The PDK used here is ASAP7 with modified .lib files: the timing, capacitance and power values were changed, while the .lef, .gds and wire RC files are unchanged. All results below are for the modified .lib, and differ from what the original PDK gives.

===== src/rtl/bin2csd_seq.sv =====
// Sequential binary-to-CSD recoder: one digit per cycle, LSB first.
// Emits W+1 signed digits plus the non-zero digit count for shift-add sizing.
module bin2csd_seq #(
    parameter int W = 8
) (
    input  logic                      clk,
    input  logic                      rst,
    input  logic                      in_valid,
    output logic                      in_ready,
    input  logic [W-1:0]              x,
    input  logic                      sgn,
    output logic                      out_valid,
    input  logic                      out_ready,
    output logic [2*(W+1)-1:0]        y,
    output logic [$clog2(W+2)-1:0]    nnz
);

    localparam int NW = $clog2(W + 2);
    localparam int XW = W + 2;
    localparam int IW = $clog2(W + 2);
    localparam int YW = 2 * (W + 1);

    localparam logic [1:0] D_ZERO = 2'b00;
    localparam logic [1:0] D_POS  = 2'b01;
    localparam logic [1:0] D_NEG  = 2'b11;

    typedef enum logic [1:0] {
        IDLE,
        CONV,
        DONE
    } state_t;

    state_t          state, state_n;
    logic [XW-1:0]   xe, xe_n;
    logic            carry, carry_n;
    logic [IW-1:0]   idx, idx_n;
    logic [YW-1:0]   y_q, y_n;
    logic [NW-1:0]   nnz_q, nnz_n;

    logic            cur;
    logic            nxt;
    logic [1:0]      dig;
    logic            dig_carry;

    always_ff @(posedge clk) begin
        if (rst) begin
            state <= IDLE;
            xe    <= '0;
            carry <= 1'b0;
            idx   <= '0;
            y_q   <= '0;
            nnz_q <= '0;
        end else begin
            state <= state_n;
            xe    <= xe_n;
            carry <= carry_n;
            idx   <= idx_n;
            y_q   <= y_n;
            nnz_q <= nnz_n;
        end
    end

    // Two-bit extension leaves room for the lookahead bit of digit W.
    always_comb begin
        cur       = xe[idx];
        nxt       = xe[idx + IW'(1)];
        dig       = D_ZERO;
        dig_carry = 1'b0;
        unique case ({cur, carry})
            2'b00: begin
                dig       = D_ZERO;
                dig_carry = 1'b0;
            end
            2'b11: begin
                dig       = D_ZERO;
                dig_carry = 1'b1;
            end
            2'b01, 2'b10: begin
                if (nxt) begin
                    dig       = D_NEG;
                    dig_carry = 1'b1;
                end else begin
                    dig       = D_POS;
                    dig_carry = 1'b0;
                end
            end
        endcase
    end

    always_comb begin
        state_n = state;
        xe_n    = xe;
        carry_n = carry;
        idx_n   = idx;
        y_n     = y_q;
        nnz_n   = nnz_q;
        unique case (state)
            IDLE: begin
                if (in_valid) begin
                    xe_n    = {{2{sgn & x[W-1]}}, x};
                    carry_n = 1'b0;
                    idx_n   = '0;
                    y_n     = '0;
                    nnz_n   = '0;
                    state_n = CONV;
                end
            end
            CONV: begin
                for (int k = 0; k <= W; k++) begin
                    if (idx == IW'(k)) begin
                        y_n[2*k +: 2] = dig;
                    end
                end
                carry_n = dig_carry;
                if (dig != D_ZERO) begin
                    nnz_n = nnz_q + NW'(1);
                end
                // Carry out of the top digit is dropped by design.
                if (idx == IW'(W)) begin
                    state_n = DONE;
                end else begin
                    idx_n = idx + IW'(1);
                end
            end
            DONE: begin
                if (out_ready) begin
                    state_n = IDLE;
                end
            end
            default: begin
                state_n = IDLE;
            end
        endcase
    end

    assign in_ready  = (state == IDLE);
    assign out_valid = (state == DONE);
    assign y         = y_q;
    assign nnz       = nnz_q;

endmodule


===== config.mk =====
export PLATFORM = asap7
export DESIGN_NAME = bin2csd_seq
export DESIGN_NICKNAME = d
export VERILOG_FILES = /design/src/rtl/bin2csd_seq.sv
export SDC_FILE = /design/constraint.sdc
export NUM_CORES = 1
export LEC_CHECK = 0
export BC_NLDM_LIB_FILES = /design/modified/asap7sc7p5t_AO_RVT_FF_nldm_211120.lib /design/modified/asap7sc7p5t_INVBUF_RVT_FF_nldm_220122.lib /design/modified/asap7sc7p5t_OA_RVT_FF_nldm_211120.lib /design/modified/asap7sc7p5t_SIMPLE_RVT_FF_nldm_211120.lib /design/modified/asap7sc7p5t_SEQ_RVT_FF_nldm_220123.lib
export BUFFER_PORTS_ARGS = -buffer_cell BUFx2_ASAP7_75t_R
export CAP_MARGIN = 10
export CORE_AREA = 1 1 7.5 10.9
export CORNER = BC
export CTS_BUF_LIST = BUFx8_ASAP7_75t_R
export DETAILED_ROUTE_END_ITERATION = 7
export DIE_AREA = 0 0 8.5 11.9
export PLACE_DENSITY = 0.67
export SLEW_MARGIN = 20
export SYNTH_ARGS = -nofsm -noshare
export SYNTH_HDL_FRONTEND = slang
export SYNTH_SLANG_ARGS = --single-unit

===== constraint.sdc =====
# times in ps, capacitances in fF
create_clock -name clk -period 590 [get_ports clk]
set_input_delay 29.5 -clock clk [delete_from_list [all_inputs] [get_ports clk]]
set_output_delay 29.5 -clock clk [all_outputs]
set_load 0.5 [all_outputs]

===== asap7_excerpts/config.mk =====
# Some lines of asap7/config.mk
# A value set with ?= is a default, which the design's own settings replace.
export DONT_USE_CELLS          = *x1p*_ASAP7* *xp*_ASAP7*
export DONT_USE_CELLS          += SDF* ICG*
export MIN_ROUTING_LAYER       ?= M2
export MIN_CLK_ROUTING_LAYER   ?= M4
export MAX_ROUTING_LAYER       ?= M7

===== asap7_excerpts/tech.lef =====
# Some lines of asap7/lef/asap7_tech_1x_201209.lef
LAYER M1
  TYPE ROUTING ;
  DIRECTION VERTICAL ;
  PITCH 0.036 ;
  WIDTH 0.018 ;
END M1
LAYER M2
  TYPE ROUTING ;
  DIRECTION HORIZONTAL ;
  WIDTH 0.018 ;
  PITCH 0.045 0.036 ;
END M2
LAYER M3
  TYPE ROUTING ;
  DIRECTION VERTICAL ;
  PITCH 0.036 ;
  WIDTH 0.018 ;
END M3
LAYER M4
  TYPE ROUTING ;
  DIRECTION HORIZONTAL ;
  PITCH 0.048 ;
  WIDTH 0.024 ;
END M4
LAYER M5
  TYPE ROUTING ;
  DIRECTION VERTICAL ;
  PITCH 0.048 ;
  WIDTH 0.024 ;
END M5
LAYER M6
  TYPE ROUTING ;
  DIRECTION HORIZONTAL ;
  PITCH 0.064 ;
  WIDTH 0.032 ;
END M6
LAYER M7
  TYPE ROUTING ;
  DIRECTION VERTICAL ;
  PITCH 0.064 ;
  WIDTH 0.032 ;
  TYPE ROUTING ;
  DIRECTION VERTICAL ;
END M7
# Some lines of asap7/lef/asap7sc7p5t_28_R_1x_220121a.lef
SITE asap7sc7p5t
  CLASS CORE ;
  SIZE 0.054 BY 0.270 ;
END asap7sc7p5t

===== asap7_excerpts/setRC.tcl =====
# Some lines of asap7/setRC.tcl
# Resistance in kohm and capacitance in fF, per um of wire. Final timing uses extracted values instead.
set_layer_rc -layer M2 -resistance 4.62311E-02 -capacitance 1.84542E-01
set_layer_rc -layer M3 -resistance 3.63251E-02 -capacitance 1.53955E-01
set_layer_rc -layer M4 -resistance 2.03083E-02 -capacitance 1.89434E-01
set_layer_rc -layer M5 -resistance 1.93005E-02 -capacitance 1.71593E-01
set_layer_rc -layer M6 -resistance 1.18619E-02 -capacitance 1.76146E-01
set_layer_rc -layer M7 -resistance 1.25311E-02 -capacitance 1.47030E-01
set_wire_rc -signal -resistance 3.23151E-02 -capacitance 1.73323E-01
set_wire_rc -clock -resistance 5.13971E-02 -capacitance 1.44549E-01

===== asap7_excerpts/modified/cells.lib =====
/* modified .lib (not the original values) */
/* Excerpt of the modified library that the flow read. Cells: for some kinds of gate, the type with
   the most total area after synthesis (run 1). Some cells of the worst setup path after synthesis
   (run 1) are included. Some of that path's arcs have their delay table, with only the index points
   near the path's slews and loads. Where several tables fit an arc's edges, the slowest sets its
   delay; tables that set no delay on this path are left out. The other tables are samples, cut to
   their first index points. Units and nominal conditions, the same in each file, are given once.
   Other cells, attributes and tables are omitted. */
/* /design/modified/asap7sc7p5t_AO_RVT_FF_nldm_211120.lib (modified) */
library (asap7sc7p5t_AO_RVT_FF_nldm_211120) {
  delay_model : table_lookup;
  capacitive_load_unit (1,ff);
  leakage_power_unit : "1pW";
  time_unit : "1ps";
  voltage_unit : "1V";
  nom_voltage : 0.77;
  lu_table_template (delay_template_7x7_x1) {
    variable_1 : input_net_transition;
    variable_2 : total_output_net_capacitance;
  }
  power_lut_template (power_template_7x7_x1) {
    variable_1 : input_transition_time;
    variable_2 : total_output_net_capacitance;
  }
  cell (AO21x1_ASAP7_75t_R) {
    area : 0.08748;
    leakage_power () {
      value : 123.843;
    }
    pin (Y) {
      direction : output;
      function : "(A1 * A2) + (B)";
      max_capacitance : 46.08;
      internal_power () {
        related_pin : "B";
        when : "(!A1 * !A2)";
        rise_power (power_template_7x7_x1) {
          index_1 ("5, 10");
          index_2 ("0.72, 1.44");
          values ( \
            "0.143247, 0.149986", \
            "0.136369, 0.141915" \
          );
        }
      }
    }
    pin (A1) {
      direction : input;
      capacitance : 0.76261;
      rise_capacitance : 0.76261;
      fall_capacitance : 0.752264;
    }
    pin (A2) {
      direction : input;
      capacitance : 0.780033;
      rise_capacitance : 0.780033;
      fall_capacitance : 0.779821;
    }
    pin (B) {
      direction : input;
      capacitance : 0.780389;
      rise_capacitance : 0.770986;
      fall_capacitance : 0.780389;
    }
  }
  cell (AOI221x1_ASAP7_75t_R) {
    area : 0.20412;
    pin (Y) {
      direction : output;
      function : "(!A1 * !B1 * !C) + (!A1 * !B2 * !C) + (!A2 * !B1 * !C) + (!A2 * !B2 * !C)";
      max_capacitance : 46.08;
      timing () {
        related_pin : "C";
        timing_sense : negative_unate;
        timing_type : combinational;
        when : "(A1 * !A2 * B1 * !B2)";
        cell_fall (delay_template_7x7_x1) {
          index_1 ("10, 20");
          index_2 ("0.72, 1.44, 2.88");
          values ( \
            "8.90125, 11.5151, 16.6546", \
            "11.2666, 14.4689, 19.6212" \
          );
        }
      }
    }
    pin (A1) {
      direction : input;
      capacitance : 1.20007;
      rise_capacitance : 1.17908;
      fall_capacitance : 1.20007;
    }
    pin (A2) {
      direction : input;
      capacitance : 1.14354;
      rise_capacitance : 1.13127;
      fall_capacitance : 1.14354;
    }
    pin (B1) {
      direction : input;
      capacitance : 1.20301;
      rise_capacitance : 1.18384;
      fall_capacitance : 1.20301;
    }
    pin (B2) {
      direction : input;
      capacitance : 1.15275;
      rise_capacitance : 1.14138;
      fall_capacitance : 1.15275;
    }
    pin (C) {
      direction : input;
      capacitance : 1.17261;
      rise_capacitance : 1.17261;
      fall_capacitance : 1.17116;
    }
  }
}
/* /design/modified/asap7sc7p5t_INVBUF_RVT_FF_nldm_220122.lib (modified) */
library (asap7sc7p5t_INVBUF_RVT_FF_nldm_211120) {
  lu_table_template (delay_template_7x7_x1) {
    variable_1 : input_net_transition;
    variable_2 : total_output_net_capacitance;
  }
  power_lut_template (power_template_7x7_x1) {
    variable_1 : input_transition_time;
    variable_2 : total_output_net_capacitance;
  }
  cell (BUFx2_ASAP7_75t_R) {
    area : 0.0729;
    leakage_power () {
      value : 100.025;
    }
    pin (Y) {
      direction : output;
      function : "A";
      max_capacitance : 92.16;
    }
    pin (A) {
      direction : input;
      capacitance : 0.634746;
      rise_capacitance : 0.634746;
      fall_capacitance : 0.634377;
    }
  }
  cell (BUFx3_ASAP7_75t_R) {
    area : 0.08748;
    pin (Y) {
      direction : output;
      function : "A";
      max_capacitance : 92.16;
      timing () {
        related_pin : "A";
        timing_sense : positive_unate;
        timing_type : combinational;
        cell_fall (delay_template_7x7_x1) {
          index_1 ("40, 80, 160");
          index_2 ("5.76, 11.52");
          values ( \
            "43.728, 51.972", \
            "55.0956, 63.5329", \
            "70.8065, 79.7069" \
          );
        }
      }
    }
    pin (A) {
      direction : input;
      capacitance : 0.762864;
      rise_capacitance : 0.762703;
      fall_capacitance : 0.762864;
    }
  }
  cell (INVx1_ASAP7_75t_R) {
    area : 0.04374;
    leakage_power () {
      value : 51.8598;
    }
    pin (Y) {
      direction : output;
      function : "!A";
      max_capacitance : 46.08;
      timing () {
        related_pin : "A";
        timing_sense : negative_unate;
        timing_type : combinational;
        cell_rise (delay_template_7x7_x1) {
          index_1 ("5, 10");
          index_2 ("0.72, 1.44, 2.88");
          values ( \
            "4.99362, 6.89237, 10.6104", \
            "6.41468, 8.50924, 12.2106" \
          );
        }
      }
      internal_power () {
        related_pin : "A";
        rise_power (power_template_7x7_x1) {
          index_1 ("5, 10, 20");
          index_2 ("0.72, 1.44, 2.88");
          values ( \
            "0.245099, 0.252429, 0.258444", \
            "0.235988, 0.2404, 0.244865", \
            "0.239171, 0.240895, 0.242333" \
          );
        }
      }
    }
    pin (A) {
      direction : input;
      capacitance : 0.64953;
      rise_capacitance : 0.649494;
      fall_capacitance : 0.64953;
    }
  }
}
/* /design/modified/asap7sc7p5t_OA_RVT_FF_nldm_211120.lib (modified) */
library (asap7sc7p5t_OA_RVT_FF_nldm_211120) {
  lu_table_template (delay_template_7x7_x1) {
    variable_1 : input_net_transition;
    variable_2 : total_output_net_capacitance;
  }
  cell (OA211x2_ASAP7_75t_R) {
    area : 0.11664;
    leakage_power () {
      value : 185.68;
    }
    pin (Y) {
      direction : output;
      function : "(A1 * B * C) + (A2 * B * C)";
      max_capacitance : 92.16;
      timing () {
        related_pin : "B";
        timing_sense : positive_unate;
        timing_type : combinational;
        when : "(A1 * !A2 * C)";
        cell_rise (delay_template_7x7_x1) {
          index_1 ("5, 10, 20");
          index_2 ("1.44, 2.88");
          values ( \
            "30.1778, 34.5171", \
            "31.7171, 36.055", \
            "34.9411, 39.2798" \
          );
        }
      }
    }
    pin (A1) {
      direction : input;
      capacitance : 0.584459;
      rise_capacitance : 0.57957;
      fall_capacitance : 0.584459;
    }
    pin (A2) {
      direction : input;
      capacitance : 0.616053;
      rise_capacitance : 0.615672;
      fall_capacitance : 0.616053;
    }
    pin (B) {
      direction : input;
      capacitance : 0.471978;
      rise_capacitance : 0.471978;
      fall_capacitance : 0.464714;
    }
    pin (C) {
      direction : input;
      capacitance : 0.483042;
      rise_capacitance : 0.483042;
      fall_capacitance : 0.474273;
    }
  }
}
/* /design/modified/asap7sc7p5t_SIMPLE_RVT_FF_nldm_211120.lib (modified) */
library (asap7sc7p5t_SIMPLE_RVT_FF_nldm_250407) {
  lu_table_template (delay_template_7x7) {
    variable_1 : input_net_transition;
    variable_2 : total_output_net_capacitance;
  }
  cell (AND2x4_ASAP7_75t_R) {
    area : 0.1458;
    cell_leakage_power : 305.248;
    leakage_power () {
      value : 305.248;
    }
    pin (Y) {
      direction : output;
      function : "(A * B)";
      max_capacitance : 184.32;
      timing () {
        related_pin : "A";
        timing_sense : positive_unate;
        timing_type : combinational;
        cell_rise (delay_template_7x7) {
          index_1 ("5, 10");
          index_2 ("2.88, 5.76, 11.52");
          values ( \
            "17.2741, 20.3223, 25.5836", \
            "18.4632, 21.512, 26.7758" \
          );
        }
      }
    }
    pin (A) {
      direction : input;
      capacitance : 0.992895;
      rise_capacitance : 0.992895;
      fall_capacitance : 0.972998;
    }
    pin (B) {
      direction : input;
      capacitance : 0.956824;
      rise_capacitance : 0.955126;
      fall_capacitance : 0.956824;
    }
  }
  cell (MAJx2_ASAP7_75t_R) {
    area : 0.13122;
    cell_leakage_power : 243.585;
    leakage_power () {
      value : 243.585;
    }
    pin (Y) {
      direction : output;
      function : "(A * B) + (A * C) + (B * C)";
      max_capacitance : 92.16;
      timing () {
        related_pin : "B";
        timing_sense : positive_unate;
        timing_type : combinational;
        when : "(A * !C)";
        cell_fall (delay_template_7x7) {
          index_1 ("20, 40");
          index_2 ("1.44, 2.88, 5.76");
          values ( \
            "27.1394, 29.8951, 34.4703", \
            "32.9103, 35.7641, 40.4042" \
          );
        }
      }
    }
    pin (A) {
      direction : input;
      capacitance : 0.811909;
      rise_capacitance : 0.811909;
      fall_capacitance : 0.811533;
    }
    pin (B) {
      direction : input;
      capacitance : 1.53836;
      rise_capacitance : 1.52477;
      fall_capacitance : 1.53836;
    }
    pin (C) {
      direction : input;
      capacitance : 1.32478;
      rise_capacitance : 1.32165;
      fall_capacitance : 1.32478;
    }
  }
  cell (NAND2x1_ASAP7_75t_R) {
    area : 0.08748;
    cell_leakage_power : 123.409;
    leakage_power () {
      value : 123.409;
    }
    pin (Y) {
      direction : output;
      function : "(!A) + (!B)";
      max_capacitance : 46.08;
      timing () {
        related_pin : "B";
        timing_sense : negative_unate;
        timing_type : combinational;
        cell_rise (delay_template_7x7) {
          index_1 ("20, 40, 80");
          index_2 ("0.72, 1.44");
          values ( \
            "14.4665, 18.4896", \
            "19.1948, 24.4656", \
            "26.2794, 33.2196" \
          );
        }
      }
    }
    pin (A) {
      direction : input;
      capacitance : 1.12214;
      rise_capacitance : 1.12214;
      fall_capacitance : 1.08712;
    }
    pin (B) {
      direction : input;
      capacitance : 1.12377;
      rise_capacitance : 1.1221;
      fall_capacitance : 1.12377;
    }
  }
  cell (NOR2x1_ASAP7_75t_R) {
    area : 0.08748;
    cell_leakage_power : 53.6713;
    leakage_power () {
      value : 53.6713;
    }
    pin (Y) {
      direction : output;
      function : "(!A * !B)";
      max_capacitance : 46.08;
      timing () {
        related_pin : "B";
        timing_sense : negative_unate;
        timing_type : combinational;
        cell_rise (delay_template_7x7) {
          index_1 ("10, 20");
          index_2 ("0.72, 1.44");
          values ( \
            "6.68918, 8.58139", \
            "8.29806, 10.8313" \
          );
        }
      }
    }
    pin (A) {
      direction : input;
      capacitance : 1.40538;
      rise_capacitance : 1.35805;
      fall_capacitance : 1.40538;
    }
    pin (B) {
      direction : input;
      capacitance : 1.42441;
      rise_capacitance : 1.42441;
      fall_capacitance : 1.42188;
    }
  }
  cell (OR3x1_ASAP7_75t_R) {
    area : 0.08748;
    cell_leakage_power : 108.482;
    leakage_power () {
      value : 108.482;
    }
    pin (Y) {
      direction : output;
      function : "(A) + (B) + (C)";
      max_capacitance : 46.08;
      timing () {
        related_pin : "A";
        timing_sense : positive_unate;
        timing_type : combinational;
        cell_rise (delay_template_7x7) {
          index_1 ("5, 10, 20");
          index_2 ("0.72, 1.44, 2.88");
          values ( \
            "11.3835, 13.7554, 18.201", \
            "12.9871, 15.362, 19.8162", \
            "15.1775, 17.5866, 22.1017" \
          );
        }
      }
    }
    pin (A) {
      direction : input;
      capacitance : 0.679843;
      rise_capacitance : 0.679843;
      fall_capacitance : 0.678566;
    }
    pin (B) {
      direction : input;
      capacitance : 0.637714;
      rise_capacitance : 0.625518;
      fall_capacitance : 0.637714;
    }
    pin (C) {
      direction : input;
      capacitance : 0.672119;
      rise_capacitance : 0.65849;
      fall_capacitance : 0.672119;
    }
  }
  cell (XNOR2x2_ASAP7_75t_R) {
    area : 0.16038;
    cell_leakage_power : 234.635;
    leakage_power () {
      value : 234.635;
    }
    pin (Y) {
      direction : output;
      function : "(A * B) + (!A * !B)";
      max_capacitance : 92.16;
      timing () {
        related_pin : "A";
        timing_sense : non_unate;
        timing_type : combinational;
        cell_rise (delay_template_7x7) {
          index_1 ("5, 10");
          index_2 ("1.44, 2.88");
          values ( \
            "26.3338, 29.2134", \
            "27.8012, 30.6876" \
          );
        }
      }
    }
    pin (A) {
      direction : input;
      capacitance : 1.00648;
      rise_capacitance : 1.00052;
      fall_capacitance : 1.00648;
    }
    pin (B) {
      direction : input;
      capacitance : 0.943336;
      rise_capacitance : 0.943336;
      fall_capacitance : 0.853942;
    }
  }
}
/* /design/modified/asap7sc7p5t_SEQ_RVT_FF_nldm_220123.lib (modified) */
library (asap7sc7p5t_SEQ_RVT_FF_nldm_220123) {
  lu_table_template (delay_template_7x7) {
    variable_1 : input_net_transition;
    variable_2 : total_output_net_capacitance;
  }
  power_lut_template (passive_power_template_7x1) {
    variable_1 : input_transition_time;
  }
  cell (DFFHQNx1_ASAP7_75t_R) {
    area : 0.2916;
    leakage_power () {
      value : 150.698;
    }
    pin (QN) {
      direction : output;
      function : "IQN";
      max_capacitance : 46.08;
      timing () {
        related_pin : "CLK";
        timing_sense : non_unate;
        timing_type : rising_edge;
        cell_fall (delay_template_7x7) {
          index_1 ("5, 10, 20");
          index_2 ("2.88, 5.76, 11.52");
          values ( \
            "66.9205, 81.1851, 104.977", \
            "69.383, 83.6459, 107.414", \
            "73.7459, 88.0135, 111.831" \
          );
        }
      }
    }
    pin (CLK) {
      direction : input;
      capacitance : 0.53767;
      rise_capacitance : 0.532972;
      fall_capacitance : 0.53767;
      internal_power () {
        when : "(!D * !QN)";
        fall_power (passive_power_template_7x1) {
          index_1 ("5, 10, 20");
          values ( \
            "0.854027, 0.847134, 0.840998" \
          );
        }
      }
    }
    pin (D) {
      direction : input;
      capacitance : 0.639991;
      rise_capacitance : 0.639991;
      fall_capacitance : 0.637834;
    }
    ff (IQN,IQNN) {
      clocked_on : "CLK";
      next_state : "!D";
    }
  }
}

# results with the modified .lib
Word-level counts from Yosys, hierarchy flattened
Index checks and enable logic that the tools add are counted.

Bits in writable memories: 0. Memories kept: 0. Logic and storage cells: 96. Bits in latches: 0. Memory bits (read-only): 0. Input bits: 13. Output and inout port bits: 24. Flip-flop bits (word level): 38.

Shifts and indexed selects: 0. Bitwise gates (word level): 1. Muxes and demuxes: 30. Equality and inequality tests: 26. Div/mod/pow operators: 0. $add $sub $neg: 2. Reductions and logical operators: 21. Order comparisons: 2. Multiply operators: 0.

Operators by type and width (count): $pmux W18 S2 (1); $reduce_and A3 Y1 (12); $mux W2 (13); $ne A2 B2 Y1 const B (12); $mux W18 (1); $eq A4 B3 Y1 const B (4); $pmux W4 S2 (2); $mux W4 (3); $lt A4 B5 Y1 const B (2); $add A4 B1 Y4 const B (2); $bmux W1 S4 (2); $eq A4 B2 Y1 const B (2); $eq A2 B2 Y1 const B (3); $pmux W2 S3 (1); $eq A2 B1 Y1 const B (2); $eq A4 B1 Y1 const B (1); $eq A4 B4 Y1 const B (1); $logic_not A2 Y1 (2); $logic_not A4 Y1 (1); $mux W1 (4); $pmux W2 S2 (1); $reduce_and A2 Y1 (2); $reduce_bool A2 Y1 (2); $reduce_or A2 Y1 (2); 4 further kinds (4).

Logic depth before layout (Yosys ltp)
Gate-level depths: netlist (run 1).

Depth in word-level cells: 8. Depth in mapped cells: 9. Depth with buffers taken out: 7.

Worst setup path before layout (run 1)
No wires, ideal clock.

Path type: register -> register. Start point: register idx[1]. End point: register carry. Buffers on the path: 1. Cell stages (with the launch flop): 9. Required time: 565.3 ps. Setup slack: 279.0 ps. Setup time: 24.7 ps. Clock period less this slack: 311.0 ps. Data arrival time: 286.3 ps. Cell sequence: DFFHQNx1 -> BUFx3 -> NAND2x1 -> OA211x2 -> AOI221x1 -> OA31x2 -> MAJx2 -> OA21x2 -> NOR2x1.

Longest elaborated chain between the ends: 6. Elaborated cells on any way between the ends: 13. Those cells by class: add/sub (1); eq/ne (3); mux (7); reduce/logical (2).

RTL lines: start, declared (RTL line 36) `logic [IW-1:0] idx, idx_n;`; start signal, assigned (RTL line 57) `idx <= idx_n;`; $add A4 B1 Y4 or $bmux W1 S4 (tied branches) (RTL line 66, 65); $bmux W1 S4 or $mux W1 (tied branches) (RTL line 66, 65); $mux W1 (not written as such) (tied with other cells) (RTL line 66) `nxt = xe[idx + IW'(1)];`; $mux W1 or $reduce_or A2 Y1 (tied branches) (RTL line 79, 69); $pmux W1 S3 (*) (RTL line 69) `unique case ({cur, carry})`; $pmux W1 S2 (*) (RTL line 97) `unique case (state)`; end signal, assigned (RTL line 56) `carry <= carry_n;`; end, declared (RTL line 35) `logic carry, carry_n;`.

Every way passes the cells marked *; elsewhere a longest branch is shown, timed or not. The select of a mux whose other input is x is not followed. A chain may end at the register's enable or synchronous reset.

Worst setup path in the final report (run 1)
Start point: register idx[1]. End point: register nnz_q[2] (netlist: nnz[2]).

Longest elaborated chain between the ends: 8. Elaborated cells on any way between the ends: 16. Those cells by class: add/sub (1); eq/ne (4); mux (6); reduce/logical (5).

RTL lines: $add A4 B1 Y4 or $bmux W1 S4 (tied branches) (RTL line 66, 65); $bmux W1 S4 or $mux W1 (tied branches) (RTL line 66, 65); $mux W1 (not written as such) (tied with other cells) (RTL line 66); $mux W2 (tied with other cells) (RTL line 79) `if (nxt) begin`; $pmux W2 S2 (*) (RTL line 69); $reduce_bool A2 Y1 (*) (RTL line 115) `if (dig != D_ZERO) begin`; $ne A2 B2 Y1 (no line) (*); $reduce_and A3 Y1 (no line) (*); end signal, assigned (RTL line 59) `nnz_q <= nnz_n;`; end, declared (RTL line 38) `logic [NW-1:0] nnz_q, nnz_n;`.

Marked as above.

The excerpt's cells in the synthesized netlist (run 1)
Cells by type: DFFHQNx1 (count 38, total area 11.081 um2); AO21x1 (count 33, total area 2.887 um2); INVx1 (count 43, total area 1.881 um2); NOR2x1 (count 19, total area 1.662 um2); AND2x4 (count 9, total area 1.312 um2); OA211x2 (count 10, total area 1.166 um2); OR3x1 (count 12, total area 1.050 um2); NAND2x1 (count 11, total area 0.962 um2); BUFx2 (count 7, total area 0.510 um2); BUFx3 (count 3, total area 0.262 um2); AOI221x1 (count 1, total area 0.204 um2); XNOR2x2 (count 1, total area 0.160 um2); MAJx2 (count 1, total area 0.131 um2); types not in the excerpt (20) (count 64, total area 7.071 um2); total (count 252, total area 30.341 um2).

Slew, load and delay along the worst setup path after synthesis (run 1)
No wires, ideal clock.

Path type: register -> register. Launch clock arrival: 0.0 ps.

Arc by arc: DFFHQNx1 (timing arc CLK->QN, edge in and out rise->fall, input slew 0.0 ps, output load 5.37 fF, arc delay 76.8 ps); BUFx3 (timing arc A->Y, edge in and out fall->fall, input slew 58.6 ps, output load 8.83 fF, arc delay 53.5 ps); NAND2x1 (timing arc B->Y, edge in and out fall->rise, input slew 32.1 ps, output load 0.47 fF, arc delay 15.7 ps); OA211x2 (timing arc B->Y, edge in and out rise->rise, input slew 19.6 ps, output load 1.17 fF, arc delay 34.0 ps); AOI221x1 (timing arc C->Y, edge in and out rise->fall, input slew 14.9 ps, output load 1.06 fF, arc delay 11.4 ps); OA31x2 (timing arc A1->Y, edge in and out fall->fall, input slew 28.1 ps, output load 2.84 fF, arc delay 35.1 ps); MAJx2 (timing arc B->Y, edge in and out fall->fall, input slew 20.0 ps, output load 0.70 fF, arc delay 25.7 ps); OA21x2 (timing arc A2->Y, edge in and out fall->fall, input slew 9.0 ps, output load 1.42 fF, arc delay 27.2 ps); NOR2x1 (timing arc B->Y, edge in and out fall->rise, input slew 13.3 ps, output load 0.64 fF, arc delay 7.0 ps).

Data arrival time: 286.3 ps. Required time: 565.3 ps. Setup slack: 279.0 ps.

# results with the modified .lib
==> results of run 1 <==
-- placed cells by master (no fill, tap or decap), types with 2 or more instances in the layout --
master    netlist  layout
AND2x2         11      11
AND2x4          9       9
AND3x1         14      14
AO21x1         33      33
AO32x1          3       3
AOI211x1        3       3
AOI21x1         3       3
BUFx2           7      40
BUFx8           0       6
DFFHQNx1       38      38
INVx1          43      44
NAND2x1        11      11
NOR2x1         19      19
OA211x2        10      10
OA21x2          6       6
OAI21x1         2       2
OR2x2           5       5
OR3x1          12      12
OR4x1           4       4
-- routing by layer --
metal,global-route usage [%],share of wire [%]
M7,0,0
M6,0,0
M3,16.2,55
M2,12.3,35
M5,2.53,3.7
M4,2.68,6.3
-- critical path: cells and delay by family, from the launching register on --
kind            cells  cell delay [ps]
simple gates        4              149
flops               1              130
compound gates      2               49
buf+inv             1               39
-- stage by stage --
| step | instances | hold WS, ps | utilization, % |
|---|---|---|---|
| after detailed placement | 347 | 66.2 | 54.2 |
| after global routing | 359 | 1.20 | 56.5 |
| after floorplan | 252 | 46.0 | - |
| after CTS | 359 | 1.82 | 56.5 |
| after global placement | 347 | 65.8 | 54.2 |
| final | 359 | 2.01 | 56.5 |
-- where the power goes --
group	switching, mW	internal, mW	total, mW
registers	0.00359	0.118	0.122
clock network	0.0354	0.0656	0.101
logic	0.0205	0.0235	0.0440
total	0.0595	0.207	0.267
-- registers in the layout, summed over array words and instances, names as in the netlist --
register / count
y: 18
xe: 9
idx: 4
nnz: 4
state: 2
carry: 1
-- final timing paths --
kind | cells past startpoint | endpoint | start
min | 4 | xe[8] | sgn
min reg2reg | 2 | nnz[1] | nnz[1]
max reg2reg | 7 | nnz[2] | idx[1]
max | 7 | nnz[2] | idx[1]
-- kinds of logic after synthesis --
kind of cell | count (synthesis) | share of synthesized area [%]
simple gates | 91 | 29.5
compound gates | 65 | 22.9
flops | 38 | 36.5
xor+xnor | 1 | 0.529
fa+ha+maj | 1 | 0.432
buf+inv | 56 | 10.2
-- layout make-up --
type / count / area (sq um) / share of cell area [%]
Clock buffer: 6 / 1.05 / 2.97
Clock inverter: 2 / 0.117 / 0.330
Inverter: 43 / 1.88 / 5.33
Multi-Input combinational cell: 158 / 16.2 / 45.8
Sequential cell: 38 / 11.1 / 31.4
Tap cell: 72 / 2.10 / 5.95
Timing Repair Buffer: 40 / 2.92 / 8.26
==> metrics, run 1 <==
outcome=complete, no violations; Area growth, synth to finish=16.4%; minimum clock period=between 300 and 400 ps; Slew Limit Fails=0; top-count cell post-synth=INVx1; row count=36; Inserted Clock Buffers=5; post-cts repair resize count=0; Mapped Avg Cell Area=between 0.1 and 0.15 sq um; critical path fanouts, max=17; CP Launch Type=flip-flop; Initial DRC Count=37; DP Area=33.9 sq um; final period utilization=between 60% and 70%; critical path type=flip-flop to flip-flop; Synth Instances=~250; cell accounting for the most synthesized area=DFFHQNx1; WL M2=around 190 um; ANT cells=0; Synth Flop Type=DFFHQNx1; Layout Skew=between 3 and 4 ps; post-synth design cell area=30.3 sq um; CTS root buffer=BUFx8; Die Span Y=around 12 um; Fillers=between 300 and 400; pre-CTS setup slack=between 200 and 250 ps; Clk Latency, worst-skew pair=64 ps; M3 wire length=slightly below 300 um; Rel. slew slack=50.4%; Setup TNS Final=0 ps; wire length on M4=34 um; Post-synth ARST share=0%; Synth Warn #=1; share of layout cells above drive strength 1=33.4%; VDD IR-drop max=between 0.0015 and 0.002 V; max_cap viols=0; Worst Tran Pin Value=159 ps; Net Count, Synth=265; routed wire length=~540 um; clock sink count=38; Design Area, Final=about 35 sq um; Max Clk Rate=approximately 2.6 GHz; Synth cell types=33; CTS tree=done; # setup viols final=0; largest net degree at the start of global routing=26; share of the synthesized area in the top cell type=36.5%; drt pass-1 iters=2; first-pass GRT wire length=about 890 um; DRC viols=0; Max stage delay cell, worst path=DFFHQNx1; Tot Pwr=between 0.2 and 0.3 mW; Hold Vio Cnt, Final=0; ranking of synthesized cells by area=DFFHQNx1 37%, AO21x1 9.5%, INVx1 6.2%; number of global-route vias before repair=approximately 2100; clk slew on worst S/H paths=between 20 and 25 ps; RSZ-0062 raised after global routing=false; hold buffer count at CTS=4; Post-layout nets=between 200 and 300; Post-CTS Setup Bufs=0; CTS Buffer Depth=2; P_leak=roughly 31 nW; vias per cell=between 5 and 6; Initial Util=approximately half; #FFs+latches synth=38; number of port buffers=36; Die ar.=roughly 100 sq um; Tot GR Track Use=approximately 7%; Post-synth top cells=43 x INVx1, 38 x DFFHQNx1, 33 x AO21x1, 19 x NOR2x1, 14 x AND3x1; Critical Path Max Stage Delay=approximately 130 ps; Worst EP arrival=433 ps; Die W=around 8.5 um; Detail Route Antenna Nets=0; GPL Wtd Cong=slightly above 0.5; I/O pins=37; Power Dens Cells=approximately 7600 nW/um^2; core box area=roughly 62 sq um; register area share after synthesis=between 30% and 40%; Min-Delay Path Class=input port to flip-flop; critical path endpoint category=flip-flop; Via Count=between 2000 and 2500; Critical Path, Cell by Cell=INVx1 > AOI21x1 > AOI211x1 > NAND3x2 > NAND2x1 > OR4x1 > NAND3x1; wire length per cell=1.49 um; R2R setup slack=202 ps; H-Tree Depth=2; total gr overflow=0; placed wire-length estimate=around 400 um; Req. time, crit path=635 ps; Worst Slack Setup Final=slightly above 200 ps
(Power assumes the default switching activity.)
==> run 2, diff against run 1 <==
- ABC_AREA: unset -> 1
- CORE_AREA: 1 1 7.5 10.9 -> 1 1 7.8 11.4
- DIE_AREA: 0 0 8.5 11.9 -> 0 0 8.8 12.4
- clock period: 590 -> 390 ps (I/O delays scaled with it)
# results with the modified .lib
==> metrics, run 2 <==
outcome=complete, no violations; top-count cell post-synth=INVx1; Clk Latency, worst-skew pair=roughly 65 ps; M3 GRT Util=~16%; Post-layout nets=~360; Layout Skew=3.45 ps; CP Launch Type=flip-flop; RSZ-0062 raised after global routing=false; Mapped Avg Cell Area=roughly 0.12 sq um; total gr overflow=0; routed wire length=approximately 550 um; Die Span Y=~12 um; Slew Limit Fails=0; clk slew on worst S/H paths=roughly 21 ps; Via Count=~2300; VDD IR-drop max=slightly above 0.003 V; critical path fanouts, max=7; xor/xnor share of the synthesized area=0.481%; commonest cells after routing, fill and taps aside=68 x INVx1, 56 x BUFx2, 42 x OA21x2; share of the synthesized area in the top cell type=33.2%; H-Tree Depth=2; simple-gate portion of the synthesized area=roughly a fifth; largest family of logic cells by synthesized area=compound AO/OA/AOI/OAI gates; Power Dens Cells=approximately 14000 nW/um^2; Synth Flop Type=DFFHQNx1; Max Clk Rate=slightly above 3 GHz; row count=38; max reg flops=18; CTS tree=done; hold path depth=5; Die W=~8.8 um; Min-Delay Path Class=input port to flip-flop; Net Count, Synth=300; Synth Warn #=1; Hold Vio Cnt, Final=0; minimum clock period=321 ps; fraction of the mapped netlist area in compound gates=30.0%; wire length on M4=36 um; M2 Usage GRT=12.7%; share of layout cells above drive strength 1=38.7%; first-pass GRT wire length=approximately 960 um; P_leak=29.5 nW; critical path type=flip-flop to flip-flop; Worst EP arrival=about 370 ps; Initial Util=approximately half; Initial DRC Count=46; GPL Wtd Cong=~0.5; register area share after synthesis=between 30 and 40%; busiest layer in global routing=M3; commonest non-fill, non-tap cell in the layout=INVx1; Post-synth top cells=68 x INVx1, 42 x OA21x2, 38 x DFFHQNx1, 38 x NOR2x1, 37 x AOI21x1; M3 wire length=285 um; WL M2=a little over 200 um; Detail Route Antenna Nets=0; ranking of synthesized cells by area=DFFHQNx1 33%, AOI21x1 13%, OA21x2 13%; Tot GR Track Use=approximately 7.0%; max_cap viols=0; number of global-route vias before repair=between 2000 and 2500; routing usage on M4=around 2.8%; Die ar.=between 100 and 150 sq um; placed wire-length estimate=between 400 and 500 um; I/O pins=37; Inst Count DP=about 390; cells on worst reg2reg path=10; wire length per cell=between 1 and 1.5 um; drt pass-1 iters=4; Synth Instances=roughly 290; Area growth, synth to finish=19.6%; CTS Buffer Depth=2; CTS root buffer=BUFx8; largest net degree at the start of global routing=29; Setup TNS Final=0 ps; Tot Pwr=about 0.54 mW; final period utilization=approximately 80%; vias per cell=~5.4; # setup viols final=0; Worst Tran Pin Value=between 150 and 200 ps; Post-synth ARST share=0%; critical path endpoint category=flip-flop; Req. time, crit path=approximately 440 ps; Synth cell types=29; area share of fa/ha/maj cells after synthesis=0%; Rel. slew slack=about 53%; post-synth design cell area=33.3 sq um; DRC viols=0; number of port buffers=36; #FFs+latches synth=38; clock sink count=38; Inserted Clock Buffers=5; ANT cells=0; core box area=between 60 and 70 sq um; non-filler instance count after layout=420; post-cts repair resize count=0; cell accounting for the most synthesized area=DFFHQNx1
[run 2: metrics by stage]
| stage | cell area (sq um) | hold WS, ps | worst slack (ps) | utilization (%) |
|---|---|---|---|---|
| after floorplan | 33.3 | 27.4 | 107 | - |
| after global placement | 37.3 | 47.6 | 68.8 | 53.9 |
| after detailed placement | 37.3 | 47.7 | 65.2 | 53.9 |
| after CTS | 39.9 | 0.641 | 70.7 | 57.6 |
| after global routing | 39.9 | 2.48 | 60.1 | 57.6 |
| final | 39.9 | 2.06 | 69.4 | 57.6 |
[run 2: cell families (layout without fill, tap and decap cells)]
family,Yosys count,after routing
AO/OA/AOI/OAI,89,89
XOR/XNOR,1,1
buffers and inverters,91,148
AND/OR/NAND/NOR,68,68
flip-flops,38,38
[run 2: path summary, 6_finish.rpt]
kind / startpoint / endpoint / slack, ps
max reg2reg: idx[0] / y[15] / 69
min reg2reg: nnz[3] / nnz[3] / 68
max: idx[0] / y[15] / 69
min: out_ready / state[1] / 2
[run 2: area by class of cell]
type / count / area, sq um
inverter: 81 / 3.89
clock buffer: 5 / 0.875
fill: 398 / 29.4
clock inverter: 3 / 0.219
tap: 76 / 2.22
sequential: 38 / 11.1
multi-input combinational: 158 / 17.1
timing repair buffer: 59 / 4.46
[run 2: power breakdown]
part / internal, mW / switching (mW) / total [mW] / leakage (nW)
clock network: 0.0867 / 0.0570 / 0.144 / 1.11
logic: 0.0856 / 0.0952 / 0.181 / 22.2
registers: 0.201 / 0.0151 / 0.216 / 6.17
[run 2: routing by layer]
| metal | share of wire [%] | up-vias |
|---|---|---|
| M1 | - | 993 |
| M4 | 6.6 | 23 |
| M5 | 4.2 | 0 |
| M3 | 52 | 65 |
| M2 | 37 | 1171 |
| M6 | 0 | 0 |
| M7 | 0 | - |
[run 2: repair_timing]
item,in CTS,in global routing
endpoints found under the setup margin,0,0
setup buffers,0,0
hold buffers,20,0
endpoints found under the hold margin,18,0
[run 2: worst max-delay path, stage by stage, from the launching register on]
cell and delay, ps:
DFFHQNx1 91, BUFx6f 51, INVx6 13, NOR2x1 23, NOR2x1 16, AND2x2 20
AND3x1 25, AOI21x1 13, NOR3x1 21, INVx3 17, AOI21x1 11
==> run 3, diff against run 2 <==
- clock period: 390 -> 315 ps (I/O delays scaled with it)
# results with the modified .lib
==> metrics, run 3 (synthesis gave the netlist of run 2 again) <==
number of global-route vias before repair=roughly 2200; wire length per cell=1.31 um; Worst Setup EP=y[14]; wire length on M4=~35 um; Worst Tran Pin Value=around 150 ps; Post-layout nets=361; clk slew on worst S/H paths=approximately 20 ps; clock sink count=38; DP Area=between 30 and 40 sq um; DRC viols=0; Sw Share=between 20 and 30%; CP startpoint=state[1]; Power Dens Cells=approximately 17000 nW/um^2; Max Clk Rate=3.41 GHz; P_leak=between 20 and 30 nW; M3 wire length=around 290 um; placed wire-length estimate=roughly 430 um; final period utilization=93.1%; commonest cells after routing, fill and taps aside=69 x INVx1, 58 x BUFx2, 42 x OA21x2; R2R setup slack=around 22 ps; origin of the critical flop-to-flop path=state[1]; core box area=about 70 sq um; ANT cells=0; M2 Usage GRT=12.9%; vias per cell=between 5 and 6; clock share of power=~28%; min-delay src=in_valid; max reg flops=18; Initial DRC Count=13; share of layout cells above drive strength 1=39.3%; sequential share of power=38.9%; critical path fanouts, max=9; Worst EP arrival=342 ps; Area growth, synth to finish=21.0%; Hold Vio Cnt, Final=0; RSZ-0062 raised after global routing=false; Die Span Y=between 10 and 15 um; Die W=~8.8 um; critical path type=flip-flop to flip-flop; Rel. slew slack=between 50% and 60%; Setup TNS Final=0 ps; Post-CTS Setup Bufs=0; M3 GRT Util=roughly 15%; Min-Delay Path Class=input port to flip-flop; GPL Wtd Cong=~0.51; VDD IR-drop max=0.00370 V; row count=38; minimum clock period=between 200 and 300 ps; H-Tree Depth=2; Clk Latency, worst-skew pair=about 65 ps; Design Area, Final=roughly 40 sq um; cells on worst reg2reg path=9; drt pass-1 iters=2; critical path endpoint category=flip-flop; commonest non-fill, non-tap cell in the layout=INVx1; reg-to-reg endpoint=y[14]; Int Pwr=roughly 0.48 mW; CTS Buffer Depth=2; Via Count=2263; Layout Skew=3.25 ps; CTS root buffer=BUFx8; hold path depth=5; I/O pins=37; post-cts repair resize count=0; total gr overflow=0; Tot Pwr=about 0.68 mW; combinational share of power=between 30% and 40%; WL M2=around 210 um; Detail Route Antenna Nets=0; routing usage on M4=~2.5%; NetSw=approximately 0.20 mW; Slew Limit Fails=0; number of port buffers=36; Inserted Clock Buffers=5; routed wire length=about 560 um; CP Launch Type=flip-flop; Die ar.=109 sq um; CTS tree=done; Initial Util=about half; largest net degree at the start of global routing=29; Tot GR Track Use=6.87%; first-pass GRT wire length=~940 um; outcome=complete, no violations; busiest layer in global routing=M3; max_cap viols=0; # setup viols final=0; Req. time, crit path=364 ps
-- run 3: changes by cell type in the layout (fill, tap and decap cells not counted), sizes merged --
cell and delta:
BUF +6, INV -1
-- run 3: power by group through the flow --
stage	combinational (mW)	clock (mW)	sequential (mW)
after floorplan	0.193	0	0.270
after global placement	0.220	0	0.275
after detailed placement	0.221	0	0.275
after CTS	0.230	0.191	0.266
after global routing	0.239	0.196	0.267
final	0.228	0.189	0.266
-- run 3: worst max-delay path, stage by stage, from the launching register on --
cell and delay (ps):
DFFHQNx1 84, INVx1 21, NOR2x1 23, INVx2 25, OR2x2 31, OA21x2 27
INVx1 16, OA21x2 31, INVx1 9, AOI21x1 9
-- run 3: metrics by stage --
step	cells	utilization (%)	worst slack, ps	hold slack [ps]
2_1_floorplan	287	-	31.6	23.7
3_3_place_gp	395	54.3	19.7	43.9
3_5_place_dp	395	54.3	16.8	44.0
4_1_cts	425	58.3	22.3	13.1
5_1_grt	425	58.3	12.5	14.7
6_report	425	58.3	21.7	14.9
-- run 3: worst min path at each step --
stage | end | slack (ps)
2_1_floorplan | xe[0] | 24
5_1_grt | xe[4] | 15
3_3_place_gp | xe[6] | 44
3_5_place_dp | xe[6] | 44
4_1_cts | y[16] | 13
6_report | y[16] | 15
-- run 3: layout make-up --
| type | instances | area, sq um |
|---|---|---|
| Clock buffer | 6 | 1.05 |
| Clock inverter | 2 | 0.117 |
| Fill cell | 442 | 28.9 |
| Inverter | 81 | 3.89 |
| Multi-Input combinational cell | 158 | 17.1 |
| Sequential cell | 38 | 11.1 |
| Tap cell | 76 | 2.22 |
| Timing Repair Buffer | 64 | 4.87 |
-- run 3: per-layer routing --
layer | part of all wire, % | up-vias
M7 | 0 | -
M4 | 6.3 | 26
M3 | 51 | 58
M2 | 38 | 1176
M5 | 4.3 | 0
M1 | - | 1003
M6 | 0 | 0
-- run 3: repair_timing --
| action | 4_1_cts | 5_1_grt |
|---|---|---|
| hold buffers | 22 | 0 |
| setup endpoints to repair | 0 | 0 |
| hold endpoints to repair | 13 | 0 |
